==> src/rtl/mul_div_unit.sv <==
// Iterative multiply/divide unit that sits beside the 4x16 register file.
// A launch captures the operands, then runs WIDTH shift-add or restoring
// shift-subtract iterations. It then presents the result for one DONE cycle,
// which drives the register file write port.
// Build option: define MULDIV_SIGNED_EN for two's complement operands. This
// adds a FIX cycle that restores the sign of the result.
module mul_div_unit #(
  parameter int WIDTH      = 16,
  parameter int REG_ADDR_W = 2
) (
  input  logic                  Clock,
  input  logic                  ResetN,
  input  logic                  Start,
  input  logic                  Op,
  input  logic [REG_ADDR_W-1:0] Dest,
  input  logic [WIDTH-1:0]      OperandA,
  input  logic [WIDTH-1:0]      OperandB,
  output logic                  Busy,
  output logic                  Done,
  output logic [WIDTH-1:0]      ResultData,
  output logic [REG_ADDR_W-1:0] ResultDest,
  output logic                  ResultWrite,
  output logic                  DivZero
);

  localparam int              CNT_W = $clog2(WIDTH);
  localparam logic [CNT_W-1:0] LAST = CNT_W'(WIDTH - 1);

  typedef enum logic [1:0] {
    IDLE = 2'd0,
    RUN  = 2'd1,
`ifdef MULDIV_SIGNED_EN
    FIX  = 2'd3,
`endif
    DONE = 2'd2
  } state_t;

  state_t                state;
  logic [CNT_W-1:0]      count;

  // Launch-time operation context and working registers.
  // x: multiplier (mul) or dividend shifting into quotient (div).
  // y: multiplicand shifting left (mul) or divisor (div).
  // acc: product (mul) or partial remainder (div).
  logic                  op_q;
  logic                  divzero_q;
  logic [REG_ADDR_W-1:0] dest_q;
  logic [WIDTH-1:0]      x, y, acc;
  logic [WIDTH-1:0]      x_nx, y_nx, acc_nx;
  logic [WIDTH:0]        r_shift, trial;
`ifdef MULDIV_SIGNED_EN
  logic                  neg_q;

  // Two's complement negate when neg is set; also yields operand magnitudes.
  function automatic logic [WIDTH-1:0] cond_neg(input logic [WIDTH-1:0] v, input logic neg);
    return neg ? (~v + WIDTH'(1)) : v;
  endfunction
`endif

  // One iteration of shift-add multiply or restoring divide.
  always_comb begin
    x_nx    = x;
    y_nx    = y;
    acc_nx  = acc;
    r_shift = '0;
    trial   = '0;
    if (op_q) begin
      r_shift = {acc, x[WIDTH-1]};
      trial   = r_shift - {1'b0, y};
      if (!trial[WIDTH]) begin
        acc_nx = trial[WIDTH-1:0];
        x_nx   = {x[WIDTH-2:0], 1'b1};
      end else begin
        acc_nx = r_shift[WIDTH-1:0];
        x_nx   = {x[WIDTH-2:0], 1'b0};
      end
    end else begin
      if (x[0]) acc_nx = acc + y;
      y_nx = y << 1;
      x_nx = x >> 1;
    end
  end

  // Datapath: capture operands at launch, iterate while running.
  always_ff @(posedge Clock) begin
    if (state == IDLE && Start) begin
      op_q      <= Op;
      dest_q    <= Dest;
      divzero_q <= Op && (OperandB == '0);
      acc       <= '0;
`ifdef MULDIV_SIGNED_EN
      x         <= cond_neg(OperandA, OperandA[WIDTH-1]);
      y         <= cond_neg(OperandB, OperandB[WIDTH-1]);
      neg_q     <= OperandA[WIDTH-1] ^ OperandB[WIDTH-1];
`else
      x         <= OperandA;
      y         <= OperandB;
`endif
    end else if (state == RUN) begin
      x   <= x_nx;
      y   <= y_nx;
      acc <= acc_nx;
    end
  end

  // Control FSM with registered outputs; a reset aborts any operation in flight.
  always_ff @(posedge Clock or negedge ResetN) begin
    if (!ResetN) begin
      state       <= IDLE;
      count       <= '0;
      Busy        <= 1'b0;
      Done        <= 1'b0;
      ResultWrite <= 1'b0;
      DivZero     <= 1'b0;
      ResultData  <= '0;
      ResultDest  <= '0;
    end else begin
      Done        <= 1'b0;
      ResultWrite <= 1'b0;
      case (state)
        IDLE: begin
          if (Start) begin
            state <= RUN;
            count <= '0;
            Busy  <= 1'b1;
          end
        end
        RUN: begin
          count <= count + 1'b1;
          if (count == LAST) begin
`ifdef MULDIV_SIGNED_EN
            state <= FIX;
`else
            state       <= DONE;
            Done        <= 1'b1;
            ResultWrite <= (dest_q != '0);
            ResultDest  <= dest_q;
            DivZero     <= divzero_q;
            ResultData  <= divzero_q ? '1 : (op_q ? x_nx : acc_nx);
`endif
          end
        end
`ifdef MULDIV_SIGNED_EN
        FIX: begin
          state       <= DONE;
          Done        <= 1'b1;
          ResultWrite <= (dest_q != '0);
          ResultDest  <= dest_q;
          DivZero     <= divzero_q;
          ResultData  <= divzero_q ? '1 : cond_neg(op_q ? x : acc, neg_q);
        end
`endif
        DONE: begin
          state <= IDLE;
          Busy  <= 1'b0;
        end
        default: begin
          state <= IDLE;
          Busy  <= 1'b0;
        end
      endcase
    end
  end

endmodule

==> config.mk <==
export PLATFORM = asap7
export DESIGN_NAME = mul_div_unit
export DESIGN_NICKNAME = d
export VERILOG_FILES = /design/src/rtl/mul_div_unit.sv
export SDC_FILE = /design/constraint.sdc
export NUM_CORES = 1
export LEC_CHECK = 0
export ABC_AREA = 1
export BUFFER_PORTS_ARGS = -buffer_cell BUFx2_ASAP7_75t_R
export CAP_MARGIN = 25
export CELL_PAD_IN_SITES_DETAIL_PLACEMENT = 1
export CELL_PAD_IN_SITES_GLOBAL_PLACEMENT = 2
export CORE_MARGIN = 3
export CORE_UTILIZATION = 40
export CORNER = WC
export CTS_CLUSTER_DIAMETER = 10
export CTS_CLUSTER_SIZE = 25
export DETAILED_ROUTE_END_ITERATION = 12
export PLACE_DENSITY_LB_ADDON = 0.1
export SLEW_MARGIN = 15
export SYNTH_ARGS = -nofsm -noshare
export SYNTH_HDL_FRONTEND = slang
export SYNTH_SLANG_ARGS = --single-unit
==> constraint.sdc <==
# times in ps, capacitances in fF
create_clock -name Clock -period 680 [get_ports Clock]
set_input_delay 136 -clock Clock [delete_from_list [all_inputs] [get_ports Clock]]
set_output_delay 136 -clock Clock [all_outputs]
set_load 1 [all_outputs]
### Word-level counts from Yosys, hierarchy flattened

Index checks and enable logic that the tools add are counted.

| operators by class | value |
|---|---|
| equal/unequal tests | 5 |
| bitwise logic cells | 1 |
| $mul | 0 |
| muxes and demuxes | 23 |
| add/subtract/negate cells | 3 |
| reduce and logical (&&, ||, !) cells | 12 |
| shifts and indexed selects | 0 |
| magnitude comparators | 0 |
| divide/modulo/power cells | 0 |

Operators with widths:

| cell | number |
|---|---|
| 16-bit 2-to-1 mux | 11 |
| 17-bit by 16-bit subtractor with 17-bit output | 1 |
| 16-bit adder | 1 |
| 16-bit zero test | 1 |
| 2-bit AND reduction | 5 |
| 4-bit one-hot mux with 2 select lines | 1 |
| 1-bit 2-to-1 mux | 6 |
| 2-bit nonzero test | 3 |
| 4-bit by 1-bit adder with 4-bit output, second input constant | 1 |
| 4-bit == test, second input constant | 1 |
| 2-bit 2-to-1 mux | 2 |
| 4-bit 2-to-1 mux | 1 |
| 2-bit by 1-bit != test with 1-bit output, second input constant | 2 |
| 2-bit one-hot mux with 2 select lines | 1 |
| 2-bit by 1-bit == test with 1-bit output, second input constant | 1 |
| 1-bit logical AND | 2 |
| 2-bit zero test | 1 |
| 2-bit != test, second input constant | 1 |
| 1-bit one-hot mux with 2 select lines | 1 |
| 1-bit NOT | 1 |

| storage, ports and cells | value |
|---|---|
| RAM bits | 0 |
| memories | 0 |
| bits of input ports | 38 |
| word-level logic and storage cells | 58 |
| ROM bits | 0 |
| output and inout port bits | 22 |
| bits in latches | 0 |
| register bits | 80 |

### Logic depth before layout (Yosys ltp)

Gate-level depths: netlist of run 1.

| depth | value |
|---|---|
| depth after elaboration | 5 |
| gate-level depth with buffers | 14 |
| depth with buffers taken out | 14 |

### Worst setup path after synthesis of run 1

Ideal clock, no wire load.

| path | value |
|---|---|
| path type | register to register |
| from | register y[1] |
| to | register acc[11] |
| stages on the path, launching flop included | 13 |
| setup slack | 112.6 ps |
| library setup time | 30.0 ps |
| required time | 650.0 ps |
| buffers on the path | 1 |
| clock period less this slack | 567.4 ps |
| arrival | 537.4 ps |
| cell sequence | DFFHQNx1 INVx1 FAx1 INVx1 AOI21x1 OAI21x1 OAI21x1 AOI21x1 XOR2x2 BUFx12f AOI21x1 NAND2x1 AOI21x1 |

| on the way | value |
|---|---|
| longest elaborated chain between the ends | 3 |
| elaborated cells between the ends (all ways) | 5 |
| classes of those cells | add/sub (2); mux (3) |

RTL lines:

| what | line | RTL |
|---|---|---|
| from (decl) | 48 | `logic [WIDTH-1:0] x, y, acc;` |
| from (signal assigned) | 97 | `y <= OperandB;` |
| from (signal assigned) | 101 | `y <= y_nx;` |
| 17-bit by 16-bit subtractor with 17-bit output / 16-bit adder (equally long branches) | 69, 78 |  |
| 16-bit 2-to-1 mux, on equally long branches | 70, 78 |  |
| 16-bit 2-to-1 mux * | 67 | `if (op_q) begin` |
| to (signal assigned) | 102 | `acc <= acc_nx;` |
| to (decl) | 48 |  |

Every way passes the cells marked *; elsewhere a longest branch is shown, timed or not.
A chain may end at the register's enable or synchronous reset.

### Final worst setup path of run 1

| path | value |
|---|---|
| from | register x[15] |
| to | register acc[11] |

| on the way | value |
|---|---|
| longest elaborated chain between the ends | 3 |

RTL lines:

| what | line | RTL |
|---|---|---|
| from (decl) | 48 |  |
| from (signal assigned) | 96 | `x <= OperandA;` |
| from (signal assigned) | 100 | `x <= x_nx;` |
| 17-bit by 16-bit subtractor with 17-bit output | 69 | `trial = r_shift - {1'b0, y};` |
| 16-bit 2-to-1 mux | 70 | `if (!trial[WIDTH]) begin` |
| 16-bit 2-to-1 mux | 67 |  |

Every way passes these cells.

==> results of run 1 <==
-- per-stage QoR --
| step | util | area, sq um | std cells | setup slack [ps] |
|---|---|---|---|---|
| after floorplan | - | 107 | 932 | 113 |
| after global placement | 0.422 | 109 | 1062 | 49.2 |
| after detailed placement | 0.422 | 109 | 1062 | 37.0 |
| after CTS | 0.432 | 111 | 1078 | 28.7 |
| after global routing | 0.434 | 112 | 1084 | 39.7 |
| final | 0.434 | 112 | 1084 | 67.1 |
-- state kept, by name, indices dropped and copies added, names as in the netlist --
signal and flops:
acc 16, op_q 1, divzero_q 1, count 4, Busy 1, dest_q 2, DivZero 1, ResultWrite 1
ResultDest 2, x 16, state 2, Done 1, y 16, ResultData 16
-- worst paths after layout --
| kind | slack, ps | from | endpoint |
|---|---|---|---|
| worst max-delay path | 67 | x[15] | acc[11] |
| worst min-delay path | 58 | ResetN | ResultData[10] |
| worst min register to register | 83 | ResultData[2] | ResultData[2] |
| min in group Clock | 65 | Dest[0] | dest_q[0] |
| max in group asynchronous | 558 | ResetN | state[0] |
| worst max register to register | 67 | x[15] | acc[11] |
-- worst max-delay path, cell delays in order, from the launching register on --
cell	delay (ps)
DFFHQNx1	102
INVx1	37
NOR2x1	34
FAx1	50
INVx1	42
AOI21x1	28
OAI21x1	28
OAI21x1	44
AOI21x1	46
XOR2x2	73
BUFx6f	44
AOI21x1	21
NAND2x1	22
AOI21x1	19
-- metal layers --
layer / vias to the layer above / routed length, um
M4: 36 / 171
M3: 226 / 1240
M6: 0 / 0
M2: 4202 / 1170
M5: 0 / 46
M1: 2960 / -
M7: - / 0
-- what timing repair did --
action / 4_1_cts / 5_1_grt
setup buffers: 0 / 6
setup endpoints to repair: 0 / 1
resized for setup: 0 / 0
-- synthesized netlist by cell type (14+ instances only) --
cell         count
DFFHQNx1        52
XNOR2x2         18
BUFx6f          20
AO221x1         15
AOI21x1         92
OAI21x1         61
BUFx2           31
OA21x2          14
XOR2x2          33
AO21x1          75
AND2x2          31
NAND2x1        102
NOR2x1         123
DFFASRHQNx1     28
INVx1          127
-- layout make-up --
cell class | count | area, sq um
inverter | 135 | 6.04
clock buffer | 14 | 2.27
clock inverter | 2 | 0.146
sequential | 80 | 25.8
tie | 28 | 1.22
multi-input combinational | 626 | 67.0
fill | 1781 | 146
timing repair buffer | 81 | 6.11
tap | 118 | 3.44
-- cells by family (layout without fill, tap and decap cells) --
family,after synthesis,count (layout),share of synthesized area
simple gates,290,290,0.254
compound gates,277,277,0.293
buf+inv,198,232,0.119
flops,80,80,0.245
xor+xnor,51,51,0.0776
fa+ha+maj,8,8,0.0113
other cells,1,28,0.000415
==> results by group, run 1 <==
Clocking
  – Clk sinks: 80
  – Later-pin clock latency in the skew report: 99 ps
  – CTS clock-pin slew for the worst setup and hold paths: 45 ps
  – # H-tree levels: 3
  – Root Buffer Master: BUFx4
  – Clock Path Buffers: 2
  – Clock buffer count from CTS: 9
  – Hold-fix buffers, CTS: 0
  – CTS tree: done

Timing
  – Final Cycle Share: 0.901
  – Fmax: 1630 MHz
  – Slew @ Worst Pin: 248 ps
  – Fin. Hold Viols: 0
  – Min Tclk post-route: 613 ps
  – Setup Skew: 8.63 ps
  – Fin Hold WS: 58.4 ps
  – Slew headroom: 0.224
  – Endpoints failing setup: 0
  – RSZ-0062 raised after global routing: false
  – Final setup TNS: 0 ps
  – Slew Limit Fails: 0

Setup path
  – Arrival time worst endpoint: 688 ps
  – Worst Setup Start Kind: flip-flop
  – Critical path class: flip-flop to flip-flop
  – Critical Path Sink Type: flip-flop
  – R2R depth: 13
  – CP Data Required Time: 755 ps
  – Worst-path fanout max: 8

Cells and area
  – Most common cell after layout, fill and taps aside: INVx1
  – Nets: 1001
  – Share of layout cells above drive strength 1: 0.233
  – Antenna Cells: 0
  – Commonest cells after routing, fill and taps aside: INVx1, NOR2x1, NAND2x1
  – Area delta synth->final: 6.34%

GRT
  – M3 usage: 0.127
  – First-pass GRT wire length: 3.99 mm
  – GR Overflow Total: 0
  – M2 Use GR: 0.152
  – Global route hottest layer: M2
  – Largest net degree at the start of global routing: 51
  – GRT Total Usage: 0.0639
  – M4 GRT Util: 0.0192
  – Vias in the first global route: 7224

Synthesis
  – Top_reg_cell synth: DFFHQNx1
  – Largest cells by area after synthesis: DFFHQNx1, NOR2x1, AOI21x1
  – Yosys cell types: 38
  – Mapped Area: 105 sq um
  – Synth Instances: 905
  – Async set-reset flop share out of synthesis: 0.350
  – Yosys top cell area share: 0.144
  – Seq/Total Area, Yosys: 0.245
  – Ys Warns: 1
  – Mean area per synthesized cell: 0.116 sq um
  – Seq cells post-synth: 80
  – Cell taking the most area after synthesis: DFFHQNx1

Drt
  – DRT Pass-1 Iters: 4
  – Vias: 7424
  – DR vias/cell: 6.85
  – Initial DRC count: 113
  – DRC viols: 0
  – Routed Wire Length: 2.62 mm
  – Antenna violation net count after detailed routing: 0
  – Wire per inst: 2.42 um

Floorplan
  – Core area: 258 sq um
  – Row count: 59
  – Starting Density: 0.408
  – Die Ht: 22.2 um
  – I/O Pins: 60
  – Die width: 22.2 um
  – Die area: 494 sq um

Min path
  – Hold crit path type: input port to asynchronous set/reset pin

Placement
  – Dpl hpwl: 2.18 mm
  – I/O Buffers: 59
  – RD Place Congestion: 0.569

Outcome
  – Status: complete, no violations

Job
  – Maximum capacitance violations: 0
Power of run 1 is not shown: default switching activity piles up to over one toggle a cycle in this logic, so the estimate is an artifact.
==> run 2: changes to the inputs <==
--- a/config.mk
+++ b/config.mk
@@ -8,15 +8,12 @@
 export ABC_AREA = 1
 export BUFFER_PORTS_ARGS = -buffer_cell BUFx2_ASAP7_75t_R
 export CAP_MARGIN = 25
-export CELL_PAD_IN_SITES_DETAIL_PLACEMENT = 1
-export CELL_PAD_IN_SITES_GLOBAL_PLACEMENT = 2
 export CORE_MARGIN = 3
-export CORE_UTILIZATION = 40
+export CORE_UTILIZATION = 45
 export CORNER = WC
 export CTS_CLUSTER_DIAMETER = 10
 export CTS_CLUSTER_SIZE = 25
 export DETAILED_ROUTE_END_ITERATION = 12
-export PLACE_DENSITY_LB_ADDON = 0.1
 export SLEW_MARGIN = 15
 export SYNTH_ARGS = -nofsm -noshare
 export SYNTH_HDL_FRONTEND = slang
==> run 2 against run 1 <==
Net effect:
- routed wire length decreased by 11%
- cell count fell by 0.92%
- first-iteration DRC count rose by 26%
- via count is 1.1% lower
- largest cell class unchanged
- highest routed layer unchanged
==> results by group, run 2 (synthesis results as in run 1) <==
Timing
  – Final setup TNS: 0 ps
  – Fmax: 1550 MHz
  – Endpoints failing setup: 0
  – Final Cycle Share: 0.951
  – Min Tclk post-route: 646 ps
  – Slew @ Worst Pin: 252 ps
  – Fin Hold WS: 63.6 ps
  – Setup Skew: 7.94 ps
  – Slew headroom: 0.213
  – Slew Limit Fails: 0
  – RSZ-0062 raised after global routing: false
  – Fin. Hold Viols: 0

Cells and area
  – Area delta synth->final: 6.23%
  – Nets: 999
  – Antenna Cells: 0
  – Share of layout cells above drive strength 1: 0.231
  – Most common cell after layout, fill and taps aside: INVx1
  – Commonest cells after routing, fill and taps aside: INVx1, NOR2x1, NAND2x1

Setup path
  – Critical Path Start: x[15]
  – Critical Path End: acc[14]
  – CP Cell Sequence: INVx1 > NOR2x1 > FAx1 > INVx1 > AOI21x1 > OAI21x1 > OAI21x1 > AOI21x1 > XOR2x2 > NOR2x1 > NOR2x1 > OAI21x1
  – Critical Path Sink Type: flip-flop
  – Max stage delay cell, worst path: XOR2x2
  – CP Data Required Time: 776 ps
  – Worst R2R Setup Slack: 34 ps
  – Critical path class: flip-flop to flip-flop
  – RR Startpoint: x[15]
  – Worst-path fanout max: 15
  – R2R depth: 12
  – Arrival time worst endpoint: 742 ps
  – Worst Setup Start Kind: flip-flop
  – FF-to-FF End: acc[14]
  – Slowest Stage Delay on Critical Path: 139 ps

Clocking
  – Post-CTS setup repair buffer count: 0
  – Clock buffer count from CTS: 9
  – Clk sinks: 80
  – # H-tree levels: 3
  – Post_cts resized: 0
  – Hold-fix buffers, CTS: 0
  – CTS clock-pin slew for the worst setup and hold paths: 46 ps
  – Root Buffer Master: BUFx4
  – CTS tree: done
  – Later-pin clock latency in the skew report: 99 ps
  – Clock Path Buffers: 2

Floorplan
  – Core area: 226 sq um
  – Row count: 55
  – Die width: 21.3 um
  – Die area: 454 sq um
  – Starting Density: 0.466
  – I/O Pins: 60
  – Die Ht: 21.3 um

Job
  – Maximum capacitance violations: 0

Placement
  – Dpl hpwl: 1.91 mm
  – I/O Buffers: 59
  – RD Place Congestion: 0.567

GRT
  – GR Overflow Total: 0
  – First-pass GRT wire length: 3.61 mm
  – Vias in the first global route: 6519
  – Largest net degree at the start of global routing: 53
  – GRT Total Usage: 0.0619

Outcome
  – Status: complete, no violations

Drt
  – Initial DRC count: 142
  – Vias: 7346
  – DR vias/cell: 6.84
  – Wire per inst: 2.18 um
  – DRC viols: 0
  – Antenna violation net count after detailed routing: 0
  – DRT Pass-1 Iters: 4
  – Routed Wire Length: 2.35 mm

Min path
  – Hold crit path type: input port to asynchronous set/reset pin
[run 2: cell count changes in the layout (fill, tap and decap cells not counted), sizes merged]
cell and delta:
BUF -4, CKINVDC +2
[run 2: worst min-delay path by stage]
stage / to / slack, ps
after detailed placement: ResultData[12] / 84
after global routing: dest_q[1] / 55
after floorplan: ResultData[12] / 80
after CTS: dest_q[1] / 59
final: Done / 64
after global placement: ResultData[6] / 83
[run 2: routing by layer]
layer,wire [um],global-route usage,part of all wire
M2,1050,0.157,0.45
M3,1040,0.111,0.44
M4,200,0.0201,0.085
M5,57,0.0132,0.024
M6,0,0,0
M7,0,0,0
[run 2: area by class of cell]
cell class                      count  area, sq um
Fill cell                        1323          114
Timing Repair Buffer               79         5.82
Clock buffer                       12         1.97
Tie cell                           28         1.22
Multi-Input combinational cell    626         67.0
Clock inverter                      4        0.860
Sequential cell                    80         25.8
Tap cell                          110         3.21
Inverter                          135         6.04
[run 2: through the flow]
step | instances | area [sq um] | setup WS (ps) | util
floorplan | 932 | 107 | 113 | -
global placement | 1058 | 109 | 51.1 | 0.482
detailed placement | 1058 | 109 | 40.9 | 0.482
CTS | 1074 | 112 | 36.5 | 0.495
global route | 1074 | 112 | 6.40 | 0.495
finish | 1074 | 112 | 33.5 | 0.495
[run 2: critical path, delay by kind of cell (launching register included)]
family	cells	cell delay [ps]
flops	1	101
simple gates	3	114
buf+inv	2	79
xor+xnor	1	139
compound gates	5	158
fa+ha+maj	1	50
Power of run 2 is left out for the same reason.
==> run 3: changes to the inputs <==
--- a/config.mk
+++ b/config.mk
@@ -8,6 +8,7 @@
 export ABC_AREA = 1
 export BUFFER_PORTS_ARGS = -buffer_cell BUFx2_ASAP7_75t_R
 export CAP_MARGIN = 25
+export CORE_ASPECT_RATIO = 1.2
 export CORE_MARGIN = 3
 export CORE_UTILIZATION = 45
 export CORNER = WC
==> run 3 against run 2 <==
Net effect:
- utilization is 1.0 points lower
- largest cell class unchanged
- count of clock-buffer cells in the layout is 2 lower
- register-to-register slack worse by 3 ps
- highest routed layer unchanged
- cell count is 1.0% higher
- first-iteration DRC count is 30% lower
- hold slack worse by 0.47 ps
- sequential cell count stayed put
- via count is 0.53% lower
- maximum frequency is 0.52% lower
==> results by group, run 3 (synthesis results as in run 1) <==
Floorplan
  – Die area: 454 sq um
  – Starting Density: 0.459
  – Die width: 20.0 um
  – Row count: 61
  – Die Ht: 22.8 um
  – Core area: 229 sq um
  – I/O Pins: 60

Clocking
  – CTS clock-pin slew for the worst setup and hold paths: 42 ps
  – Post-CTS setup repair buffer count: 0
  – CTS tree: done
  – Post_cts resized: 0
  – Hold-fix buffers, CTS: 0
  – Root Buffer Master: BUFx4
  – # H-tree levels: 3
  – Clock Path Buffers: 2
  – Later-pin clock latency in the skew report: 97 ps
  – Clock buffer count from CTS: 9
  – Clk sinks: 80

Cells and area
  – Final cell count without fillers: 1085
  – Most common cell after layout, fill and taps aside: INVx1
  – Nets: 998
  – Antenna Cells: 0
  – Share of layout cells above drive strength 1: 0.231
  – Area delta synth->final: 5.62%
  – Commonest cells after routing, fill and taps aside: INVx1, NOR2x1, NAND2x1

Timing
  – Fin. Hold Viols: 0
  – Final setup TNS: 0 ps
  – Slew headroom: 0.212
  – Fmax: 1540 MHz
  – Endpoints failing setup: 0
  – RSZ-0062 raised after global routing: false
  – Setup slack after layout: 30.2 ps
  – Min Tclk post-route: 650 ps
  – Final Cycle Share: 0.956
  – Slew @ Worst Pin: 252 ps
  – Slew Limit Fails: 0
  – Setup Skew: 7.62 ps

Drt
  – Routed Wire Length: 2.42 mm
  – Wire per inst: 2.23 um
  – Antenna violation net count after detailed routing: 0
  – DR vias/cell: 6.73
  – DRT Pass-1 Iters: 4
  – DRC viols: 0
  – Vias: 7307
  – Initial DRC count: 100

GRT
  – GR Overflow Total: 0
  – GRT Total Usage: 0.0644
  – Vias in the first global route: 6772
  – First-pass GRT wire length: 3.75 mm
  – Largest net degree at the start of global routing: 51

Placement
  – Pre-CTS setup slack: 39.4 ps
  – I/O Buffers: 59
  – RD Place Congestion: 0.559
  – Dpl hpwl: 2.00 mm
  – Placed Cells: 1069

Setup path
  – FF-to-FF End: acc[14]
  – RR Startpoint: x[15]
  – Worst-path fanout max: 15
  – Critical Path Start: x[15]
  – CP Data Required Time: 774 ps
  – Critical Path Sink Type: flip-flop
  – Critical path class: flip-flop to flip-flop
  – Arrival time worst endpoint: 743 ps
  – Worst R2R Setup Slack: 30 ps
  – Worst Setup Start Kind: flip-flop
  – R2R depth: 12
  – Critical Path End: acc[14]

Outcome
  – Status: complete, no violations

Job
  – Maximum capacitance violations: 0

Min path
  – Hold crit path type: input port to asynchronous set/reset pin
==> run 3: stage by stage <==
step                hold WS (ps)  utilization  instance area (sq um)
floorplan                   80.2            -                    107
CTS                         62.0        0.485                    111
global route                56.5        0.485                    111
finish                      63.1        0.485                    111
global placement            83.3        0.477                    109
detailed placement          84.3        0.477                    109
==> run 3: how the worst min path moves through the flow <==
stage | startpoint | to | cells after the start | slack [ps]
after floorplan | ResultData[12] | ResultData[12] | 1 | 80
after global placement | ResultData[12] | ResultData[12] | 1 | 83
after detailed placement | ResultData[9] | ResultData[9] | 1 | 84
after CTS | Dest[1] | dest_q[1] | 2 | 62
after global routing | Dest[1] | dest_q[1] | 2 | 57
final | ResetN | ResultData[9] | 1 | 63
==> run 3: metal layers <==
layer	up-vias	track usage	wire length, um
M1	2954	-	-
M2	4035	0.140	956
M3	279	0.141	1260
M4	39	0.0113	134
M5	0	0.0154	68
M6	0	0	0
M7	-	0	0
==> run 3: area by class of cell <==
cell class	count	area, sq um
Clock buffer	10	1.09
Clock inverter	6	0.831
Fill cell	1312	118
Inverter	135	6.04
Multi-Input combinational cell	626	67.0
Sequential cell	80	25.8
Tap cell	122	3.56
Tie cell	28	1.22
Timing Repair Buffer	78	5.73
==> run 3: critical path, stage by stage (launching register included) <==
cell and delay (ps):
DFFHQNx1 101, INVx1 35, NOR2x1 33, FAx1 50, INVx1 39, AOI21x1 27, OAI21x1 28, OAI21x1 45
AOI21x1 45, XOR2x2 136, NOR2x1 54, NOR2x1 27, OAI21x1 17
Power of run 3 is left out for the same reason.
